==> src/rtl/display_scan_controller.sv <==
// Digit scan and frame-stable value source for a 4-digit hex display.
// Loads land in a shadow register and reach binario only between frames.
module display_scan_controller #(
  parameter int PRESCALE     = 50000,
  parameter int BLANK_CYCLES = 0
) (
  input  logic        clk,
  input  logic        rst_n,
  input  logic        enable,
  input  logic        load_valid,
  input  logic [15:0] load_data,
  output logic        load_ready,
  output logic [15:0] binario,
  output logic [1:0]  selectorMUX,
  output logic        digit_blank,
  output logic        frame_tick
);

  localparam int CW = (PRESCALE > 2) ? $clog2(PRESCALE) : 1;
  localparam logic [CW-1:0] CNT_MAX = CW'(PRESCALE - 1);
  localparam logic [CW:0] BLANK_W = (CW + 1)'(BLANK_CYCLES);

  typedef enum logic {
    IDLE = 1'b0,
    SCAN = 1'b1
  } state_t;

  state_t        state_q, state_d;
  logic [CW-1:0] cnt_q, cnt_d;
  logic [1:0]    sel_q, sel_d;
  logic [15:0]   binario_q, binario_d;
  logic [15:0]   shadow_q, shadow_d;
  logic          pending_q, pending_d;
  logic          load_ready_q, load_ready_d;
  logic          digit_blank_q, digit_blank_d;
  logic          frame_tick_q, frame_tick_d;
  logic          accept;
  logic          tick;
  logic          blank_hit;

  assign accept = load_valid & load_ready_q;
  assign tick   = (cnt_q == CNT_MAX);

  // Blank window only exists when at least one blank cycle is configured.
  if (BLANK_CYCLES == 0) begin : g_no_blank
    assign blank_hit = 1'b0;
  end else begin : g_blank
    assign blank_hit = ({1'b0, cnt_d} < BLANK_W);
  end

  // Next-state: scan sequencing, frame-boundary transfer, load handshake.
  always_comb begin
    state_d      = state_q;
    cnt_d        = '0;
    sel_d        = sel_q;
    binario_d    = binario_q;
    shadow_d     = shadow_q;
    pending_d    = pending_q;
    frame_tick_d = 1'b0;
    unique case (state_q)
      IDLE: begin
        if (pending_q) begin
          binario_d = shadow_q;
          pending_d = 1'b0;
        end
        if (enable) state_d = SCAN;
      end
      SCAN: begin
        if (!enable) begin
          state_d = IDLE;
        end else begin
          cnt_d = tick ? '0 : cnt_q + 1'b1;
          if (tick) begin
            sel_d = sel_q + 2'd1;
            if (sel_q == 2'd3) begin
              frame_tick_d = 1'b1;
              if (pending_q) begin
                binario_d = shadow_q;
                pending_d = 1'b0;
              end
            end
          end
        end
      end
      default: state_d = IDLE;
    endcase
    if (accept) begin
      shadow_d  = load_data;
      pending_d = 1'b1;
    end
    load_ready_d  = ~pending_q & ~accept;
    digit_blank_d = (state_d == IDLE) | blank_hit;
  end

  // State and output registers; reset drops any shadowed value.
  always_ff @(posedge clk or negedge rst_n) begin
    if (!rst_n) begin
      state_q       <= IDLE;
      cnt_q         <= '0;
      sel_q         <= 2'd0;
      binario_q     <= 16'h0000;
      shadow_q      <= 16'h0000;
      pending_q     <= 1'b0;
      load_ready_q  <= 1'b0;
      digit_blank_q <= 1'b1;
      frame_tick_q  <= 1'b0;
    end else begin
      state_q       <= state_d;
      cnt_q         <= cnt_d;
      sel_q         <= sel_d;
      binario_q     <= binario_d;
      shadow_q      <= shadow_d;
      pending_q     <= pending_d;
      load_ready_q  <= load_ready_d;
      digit_blank_q <= digit_blank_d;
      frame_tick_q  <= frame_tick_d;
    end
  end

  assign load_ready  = load_ready_q;
  assign binario     = binario_q;
  assign selectorMUX = sel_q;
  assign digit_blank = digit_blank_q;
  assign frame_tick  = frame_tick_q;

endmodule

==> config.mk <==
export PLATFORM = ihp-sg13g2
export DESIGN_NAME = display_scan_controller
export DESIGN_NICKNAME = d
export VERILOG_FILES = /design/src/rtl/display_scan_controller.sv
export SDC_FILE = /design/constraint.sdc
export NUM_CORES = 1
export LEC_CHECK = 0
export BUFFER_PORTS_ARGS = -buffer_cell sg13g2_buf_4
export CAP_MARGIN = 20
export CORE_MARGIN = 17
export CORE_UTILIZATION = 45
export DETAILED_ROUTE_END_ITERATION = 6
export GPL_TIMING_DRIVEN = 0
export PLACE_DENSITY = 0.66
export SYNTH_ARGS = -nofsm -noshare
export SYNTH_HDL_FRONTEND = slang
export SYNTH_SLANG_ARGS = --single-unit
==> constraint.sdc <==
create_clock -name clk -period 2.85 [get_ports clk]
set_input_delay 0.1425 -clock clk [delete_from_list [all_inputs] [get_ports clk]]
set_output_delay 0.1425 -clock clk [all_outputs]
set_load 0.02 [all_outputs]
# After elaboration in Yosys (flattened, before gate mapping)

Cells that the tools add are included.

Bitwise operators: 6
Reductions and logical operators: 3
$add $sub $neg: 2
Multiplexer cells: 18
Equality and inequality tests: 8

Operator list:

| operator                                              | number |
|---|---|
| 2-to-1 mux 16 bit                                     | 7 |
| case mux 16 bit (2 select lines)                      | 1 |
| adder 16 x 1 -> 16 bit, second input constant         | 1 |
| == test 16 bit, second input constant                 | 1 |
| 2-to-1 mux 1 bit                                      | 9 |
| AND reduction 3 bit                                   | 3 |
| inequality test 3 x 1 -> 1 bit, second input constant | 2 |
| inequality test 2 x 1 -> 1 bit, second input constant | 2 |
| inverter 1 bit                                        | 4 |
| inequality test 3 x 2 -> 1 bit, second input constant | 1 |
| adder 2 x 1 -> 2 bit, second input constant           | 1 |
| AND 1 bit                                             | 2 |
| == test 2 bit, second input constant                  | 1 |
| inequality test 2 bit, second input constant          | 1 |
| case mux 1 bit (2 select lines)                       | 1 |

Register bits after elaboration: 55

# Logic depth before layout (Yosys ltp)

Gate-level depths: netlist of the first run.

Depth after elaboration: 6
Gate-level depth with buffers: 7
Depth with buffers taken out: 4

# Least setup slack after synthesis of the first run

Ideal clock, no wire load.

Kind: register to register
From: reg cnt_q[0]
To: reg binario_q[10] (netlist: binario[10])
Arrival: 0.903 ns
Cell stages (with the launch flop): 8
Setup time: 0.126 ns
Path slack: 1.820 ns
Data required time: 2.724 ns
Cell sequence: dfrbpq_1 > nand4_1 > buf_4 > or3_1 > buf_8 > buf_16 > o21ai_1 > nand3_1

Cells in the longest elaborated chain, start to end: 3

Ends and longest elaborated chain:

| item                                            | line | text |
|---|---|---|
| start, declared                                 | 29   | `logic [CW-1:0] cnt_q, cnt_d;` |
| start signal, assigned                          | 109  | `cnt_q <= cnt_d;` |
| == test 16 bit                                  | 42   | `assign tick = (cnt_q == CNT_MAX);` |
| inequality test 2 x 1 -> 1 bit (no source line) | n/a  |  |
| AND reduction 3 bit (no source line)            | n/a  |  |
| end signal, assigned                            | 111  | `binario_q <= binario_d;` |
| end, declared                                   | 31   | `logic [15:0] binario_q, binario_d;` |

Every way passes these cells.
A chain may end at the register's enable or synchronous reset.

# Worst setup path after layout of the first run

From: reg cnt_q[0]
To: reg binario_q[8] (netlist: binario[8])

Same word-level chain as after synthesis.

==> results of run 1 <==
cells in the final DEF (no fill, tap or decap), types with 4 or more instances in the layout:
master and count:
dfrbpq_1 55, nor2_1 11, inv_1 4, o21ai_1 19, nand2_1 9, buf_1 39
and2_1 35, mux2_1 16, buf_4 51, a221oi_1 16, nand4_1 22, nand3_1 22
nor3_1 9, nor2b_1 17, xor2_1 5, xnor2_1 10
metrics by stage:
stage / utilization / cells
floorplan: - / 292
global placement: 0.5142 / 332
detailed placement: 0.5301 / 357
CTS: 0.5435 / 368
global route: 0.5435 / 368
finish: 0.5435 / 368
cells by family after synthesis:
logic type             synth area share
buffers and inverters           0.05060
AO/OA/AOI/OAI                   0.08193
multiplexers                    0.05508
AND/OR/NAND/NOR                  0.2599
flip-flops                       0.5112
XOR/XNOR                        0.04131
area by class of cell:
class,count,area [um2]
fillers,627,5195
multi-input cells,212,2310
plain buffers,22,250.4
repair buffers,66,778.4
clock buffers,9,130.6
flip-flops and latches,55,2694
inverters,3,16.33
clock inverters,1,5.443
state kept, by name, indices dropped and copies added (netlist names):
| signal | flops |
|---|---|
| cnt_q | 16 |
| load_ready | 1 |
| selectorMUX | 2 |
| pending_q | 1 |
| frame_tick | 1 |
| shadow_q | 16 |
| digit_blank | 1 |
| state_q | 1 |
| binario | 16 |
worst reg2reg max path: cells and delay by family, from the launching register on:
| family | cells | stage delay, ps |
|---|---|---|
| buf+inv | 5 | 710 |
| simple gates | 3 | 390 |
| flops | 1 | 240 |
| compound gates | 1 | 130 |
metal layers:
layer	wire length, um	GRT usage	up-vias
Metal1	-	-	1249
Metal2	5163	0.1800	1102
Metal3	4640	0.1144	73
Metal4	362	0.0009221	0
Metal5	0	0	-
power breakdown:
part	internal, mW	total (mW)	switching, mW
combinational	0.180	0.326	0.146
sequential	1.18	1.24	0.0620
clock	0.118	0.286	0.168
total	1.48	1.86	0.376
worst min path at each step:
stage / startpoint / to / slack (ps) / cells past startpoint
finish: load_valid / load_ready / 50 / 2
global route: load_valid / load_ready / 40 / 2
CTS: load_valid / load_ready / 40 / 2
detailed placement: enable / digit_blank / 260 / 1
global placement: enable / digit_blank / 250 / 1
floorplan: enable / digit_blank / 170 / 0
==> results_dict.tcl, run 1 <==
set metrics [dict create \
    crit_required_ps 2960 \
    cts_tree "done" \
    syn_area_per_cell_um2 18.05 \
    reg2reg_slack_ps 1260 \
    dieArea_um2 20230 \
    cts_setup_buffers 0 \
    p_leak_nw 361.6 \
    ys_ff_latch 55 \
    crit_top_cell "buf_1" \
    power_mw 1.857 \
    place_congestion 0.4980 \
    pwr_density_cell_nw_per_um2 300.2 \
    dieHeight_um 142.2 \
    place_area_um2 6033 \
    worstRegToRegCells 9 \
    min_period_over_period 0.5596 \
    worstPathArrival_ps 1700 \
    tightestPinTransition_ps 288.2 \
    postCtsHoldBufs 1 \
    via_per_inst 6.587 \
    fin_tns_setup_ps 0 \
    status "finished clean" \
    area_growth_pct 17.35 \
    cts-root-buf "buf_4" \
    rsz0062_at_grt "false" \
    worstSetupEndpointType "flop" \
    slowest_delay_ps 240 \
    htree_num_levels 3 \
    drive_gt1_frac 0.1685 \
    yosysSeqAreaShare 0.5112 \
    finalHoldViolCount 0 \
    cp_top_family "buffers and inverters" \
    layout_setup_ws_ps 1255 \
    cp-start-kind "flop" \
    cts_buffer_depth 2 \
    grt_pass1_vias 2518 \
    slew_headroom 0.8850 \
    synth_area_leaders "dfrbpq_1 51%, and2_1 6.0%, mux2_1 5.5%" \
    path_class "flop to flop" \
    reg2reg_to "binario[8]" \
    setup_violations 0 \
    clock_latency_ps 240 \
    cts.repair.resized 0 \
    yosysMostFrequentCell "dfrbpq_1" \
    cp.depth 9 \
    coreArea_um2 11380 \
    synth_ff_type "dfrbpq_1" \
    drv_fanout 0 \
    clk_pin_slew_ps 50 \
    taps 0 \
    portBuffers 40 \
    ir_drop_v 0.003257 \
    slowest_stage "dfrbpq_1" \
    diodes 0 \
    synth_common_cells "55 x dfrbpq_1, 35 x and2_1, 22 x nand3_1, 22 x nand4_1, 19 x o21ai_1" \
    critical_path.endpoint "binario[8]" \
    yosysTopAreaCellShare 0.5112 \
    hold_ws_ps 52.38 \
    numCtsBuffers 9 \
    track_usage 0.07202 \
    start_util 0.4632 \
    place_hpwl_mm 7.618 \
    row_count 28 \
    yosys_warnings 1 \
    grt_first_pass_wirelength_mm 16.39 \
    overflow 0 \
    period_needed_ps 1595 \
    dr.pass1.iters 4 \
    vias 2424 \
    path_cells "nand4_1, buf_4, or3_1, buf_8, buf_1, buf_16, buf_1, o21ai_1, nand3_1" \
    final_nets 389 \
    netlist_instances 292 \
    synth.distinct_cells 31 \
    finalClockSkew_ps 7.281 \
    maxSlewViolCount 0 \
    timing.rr.start "cnt_q[0]" \
    drc 0 \
    grt_max_degree 9 \
    critPathMaxFanout 8 \
    synth_top_area_cell "dfrbpq_1" \
    clock.fmax_mhz 627.0 \
    syn-num-nets 312 \
    final_area_um2 6185 \
    maxCapViolCount 0 \
    drt_wl_total_mm 10.17 \
    critical_path_buf_inv_count 5 \
    antenna_left 0 \
    hold_path_class "input pin to flop" \
    antenna_found_initial 0 \
    wl_per_cell_um 27.62 \
    cp-startpoint "cnt_q[0]" \
    pre_cts_ws_ps 1272 \
    die_x_um 142.2 \
    ios 41 \
    syn_area_um2 5271 \
    clock-sinks 55 \
    drt-initial-drc-count 246 \
]
Note: power is estimated with default switching activity, not from simulation.
==> run 2, diff against run 1 <==
PLACE_DENSITY = 0.69   (was 0.66)
clock period = 1.4 ns   (was 2.85 ns; I/O delays follow)
==> run 2 against run 1 <==
  * Routed wire length shrank 2.7%
  * Clock skew shrank 1.4 ps
  * Global-route usage shrank 0.14 points
  * Critical path type is now input pin to flop
  * Critical endpoint is now shadow_q[9]
==> results_dict.tcl, run 2 (synthesis results as in run 1) <==
set metrics [dict create \
    via_per_inst 6.520 \
    clock-sinks 55 \
    final_cell_mix "53 x buf_4, 50 x dfrbpq_1, 37 x buf_1" \
    metal2_length_mm 4.979 \
    metal2_usage 0.1713 \
    maxCapViolCount 0 \
    antenna_found_initial 0 \
    tightestPinTransition_ps 269.9 \
    status "finished clean" \
    wl_metal4_um 396 \
    ir_drop_v 0.005647 \
    row_count 28 \
    drc 0 \
    taps 0 \
    grt_first_pass_wirelength_mm 16.18 \
    slew_headroom 0.8924 \
    metal3_usage 0.1125 \
    place_hpwl_mm 7.507 \
    vias 2458 \
    clk_pin_slew_ps 50 \
    busiest_layer "Metal2" \
    place_area_um2 6033 \
    die_x_um 142.2 \
    cp-start-kind "input pin" \
    reg2reg_slack_ps 120 \
    metal4_usage 0.005763 \
    grt_max_degree 9 \
    track_usage 0.07061 \
    worstRegToRegCells 8 \
    drive_gt1_frac 0.1910 \
    finalHoldViolCount 0 \
    timing.rr.start "cnt_q[6]" \
    critPathMaxFanout 8 \
    diodes 0 \
    final_area_um2 6349 \
    fin_tns_setup_ps 0 \
    dieHeight_um 142.2 \
    period_needed_ps 1298 \
    drt-initial-drc-count 210 \
    finalClockSkew_ps 5.864 \
    cts-root-buf "buf_4" \
    hold_ws_ps 24.04 \
    fill_cells 632 \
    drt_wl_total_mm 9.887 \
    ios 41 \
    numCtsBuffers 9 \
    path_class "input pin to flop" \
    overflow 0 \
    worstSetupEndpointType "flop" \
    place_congestion 0.5128 \
    portBuffers 40 \
    setup_violations 0 \
    start_util 0.4632 \
    wl_per_cell_um 26.23 \
    cts_tree "done" \
    clock_latency_ps 230 \
    antenna_left 0 \
    min_period_over_period 0.9268 \
    hold_path_class "input pin to flop" \
    cts_buffer_depth 2 \
    drv_fanout 0 \
    crit_required_ps 1520 \
    p_leak_nw 349.6 \
    worstPathArrival_ps 1420 \
    dr.pass1.iters 4 \
    critical_path.endpoint "shadow_q[9]" \
    clock.fmax_mhz 770.7 \
    area_growth_pct 20.45 \
    final_common_cell "buf_4" \
    reg2reg_to "binario[14]" \
    coreArea_um2 11380 \
    wl_metal3_mm 4.508 \
    grt_pass1_vias 2592 \
    maxSlewViolCount 0 \
    final_nets 398 \
    cp-startpoint "load_valid" \
    htree_num_levels 3 \
    pwr_density_cell_nw_per_um2 594.6 \
    dieArea_um2 20230 \
]
run 2: worst max-delay path, cell delays in order:
cell	delay, ps
dlygate4sd3_1	360
buf_4	80
nand2_1	30
buf_1	220
buf_1	190
buf_1	250
mux2_1	220
run 2: worst min path at each step:
stage / start / end / slack [ps] / cells after the start
final: load_data[4] / shadow_q[4] / 20 / 2
after global routing: load_data[14] / shadow_q[14] / 0.01 / 2
after CTS: load_data[3] / shadow_q[3] / 9 / 2
after detailed placement: enable / digit_blank / 180 / 1
after global placement: enable / digit_blank / 180 / 1
after floorplan: enable / digit_blank / 100 / 0
run 2: stage by stage:
step	power, mW	util	setup WS, ps	instances
finish	3.775	0.5579	102.4	377
detailed placement	3.228	0.5301	-139.9	357
global route	3.939	0.5579	-12.82	377
floorplan	2.941	-	370.5	292
global placement	3.186	0.5142	241.2	332
CTS	3.784	0.5461	34.90	369
run 2: timing repair:
action                                  CTS  global route
pin swaps                                 0             2
endpoints found under the setup margin    8             8
hold buffers                              2             5
hold endpoints to repair                  3             5
gates resized for setup                   5             6
setup buffers                             0             3
run 2: area by class of cell:
| class | instances | area [um2] | share of cell area |
|---|---|---|---|
| sequential | 55 | 2703 | 0.4258 |
| multi-input combinational | 212 | 2310 | 0.3638 |
| timing repair buffer | 75 | 932.6 | 0.1469 |
| buffer | 22 | 250.4 | 0.03944 |
| clock buffer | 9 | 130.6 | 0.02058 |
| inverter | 3 | 16.33 | 0.002572 |
| clock inverter | 1 | 5.443 | 0.0008574 |
run 2: power by group:
group	switching [mW]	internal (mW)	total [mW]
Sequential	0.130	2.41	2.54
Combinational	0.297	0.375	0.672
Clock	0.322	0.239	0.562
run 2: metal layers:
metal   up-vias  share of wire
Metal5        -        0.00020
Metal4        2          0.040
Metal3       61           0.46
Metal2     1117           0.50
Metal1     1278              -
==> run 3, diff against run 2 <==
CTS_CLUSTER_DIAMETER = 30   (was unset)
PLACE_DENSITY = 0.66   (was 0.69)
clock period = 1.7 ns   (was 1.4 ns; I/O delays follow)
==> run 3 against run 2 <==
  * Critical path depth rose by 2
  * Final cell count down 2.1%
  * Largest power group unchanged
  * Largest cell class unchanged
  * First-iteration DRC count rose by 26%
==> results_dict.tcl, run 3 (synthesis results as in run 1) <==
set metrics [dict create \
    area_growth_pct 17.69 \
    maxSlewViolCount 0 \
    drt-initial-drc-count 265 \
    overflow 0 \
    p_leak_nw 361.2 \
    ir_drop_v 0.005457 \
    cts_tree "done" \
    cts-root-buf "buf_4" \
    fill_cells 624 \
    pwr_density_cell_nw_per_um2 501.7 \
    coreArea_um2 11380 \
    worstSetupEndpointType "flop" \
    taps 0 \
    track_usage 0.07207 \
    cp.depth 9 \
    clock.fmax_mhz 668.8 \
    hold_path_class "input pin to flop" \
    drc 0 \
    slew_headroom 0.8814 \
    worstPathArrival_ps 1600 \
    path_cells "nand4_1, buf_4, or3_1, buf_8, buf_2, buf_16, buf_1, o21ai_1, nand3_1" \
    drv_fanout 0 \
    grt_max_degree 9 \
    row_count 28 \
    drt_wl_total_mm 10.19 \
    hold_depth 2 \
    critPathMaxFanout 8 \
    cts_buffer_depth 2 \
    dr.pass1.iters 4 \
    critical_path_buf_inv_count 5 \
    finalHoldViolCount 0 \
    crit_required_ps 1810 \
    min_period_over_period 0.8796 \
    path_class "flop to flop" \
    place_hpwl_mm 7.618 \
    setup_violations 0 \
    drive_gt1_frac 0.1707 \
    clk_pin_slew_ps 50 \
    fin_tns_setup_ps 0 \
    vias 2440 \
    slowest_stage "dfrbpq_1" \
    numCtsBuffers 9 \
    cp_top_family "buffers and inverters" \
    final_nets 390 \
    period_needed_ps 1495 \
    dieArea_um2 20230 \
    stdcell_count 369 \
    via_per_inst 6.612 \
    maxCapViolCount 0 \
    clock-sinks 55 \
    start_util 0.4632 \
    tightestPinTransition_ps 297.5 \
    ios 41 \
    finalClockSkew_ps 7.541 \
    antenna_found_initial 0 \
    antenna_left 0 \
    rsz0062_at_grt "false" \
    final_cell_mix "55 x dfrbpq_1, 51 x buf_4, 38 x buf_1" \
    cp-start-kind "flop" \
    htree_num_levels 3 \
    status "finished clean" \
    clock_latency_ps 240 \
    cts_setup_buffers 0 \
    worstRegToRegCells 9 \
    place_congestion 0.4980 \
    grt_first_pass_wirelength_mm 16.41 \
    wl_per_cell_um 27.62 \
    dieHeight_um 142.2 \
    grt_pass1_vias 2521 \
    diodes 0 \
    place_inst 357 \
    die_x_um 142.2 \
    final_common_cell "dfrbpq_1" \
    slowest_delay_ps 240 \
    portBuffers 40 \
]
[run 3: through the flow]
step           setup slack (ps)  utilization  total power [mW]  cell area [um2]  hold slack, ps
6_report                  204.8       0.5451             3.112             6203           30.77
5_1_grt                   71.19       0.5451             3.250             6203           6.471
4_1_cts                   102.7       0.5450             3.134             6202           19.39
3_5_place_dp              121.8       0.5301             2.658             6033           198.3
3_3_place_gp              535.4       0.5142             2.624             5851           196.7
2_1_floorplan             670.5            -             2.422             5271           117.2
[run 3: per-layer routing]
layer	global-route usage	routed length, um	vias to the layer above
Metal5	0	0	-
Metal4	0.0009221	395	0
Metal3	0.1144	4683	71
Metal2	0.1803	5113	1116
Metal1	-	-	1253
[run 3: layout make-up]
class	instances	area, um2	area share
clock buffers	9	130.6	0.02106
clock inverters	1	5.443	0.0008775
inverters	3	16.33	0.002632
flip-flops and latches	55	2694	0.4343
repair buffers	67	796.5	0.1284
multi-input cells	212	2310	0.3723
plain buffers	22	250.4	0.04036
[run 3: final timing paths]
| check | start | endpoint | slack (ps) |
|---|---|---|---|
| worst max-delay path | cnt_q[0] | binario[7] | 200 |
| worst min-delay path | load_data[12] | shadow_q[12] | 30 |
| worst max register to register | cnt_q[0] | binario[7] | 200 |
| worst min register to register | load_ready | load_ready | 300 |
| max in group asynchronous | rst_n | binario[3] | 790 |
| min in group asynchronous | rst_n | shadow_q[6] | 170 |
[run 3: power breakdown]
part	internal, mW	switching [mW]	total [mW]
combinational	0.302	0.245	0.547
clock	0.197	0.280	0.477
sequential	1.98	0.104	2.09
[run 3: what timing repair did]
action                                 4_1_cts  5_1_grt
endpoints found under the hold margin        3        0
hold buffers                                 2        0
gates resized for setup                      0        1
setup endpoints to repair                    0        2
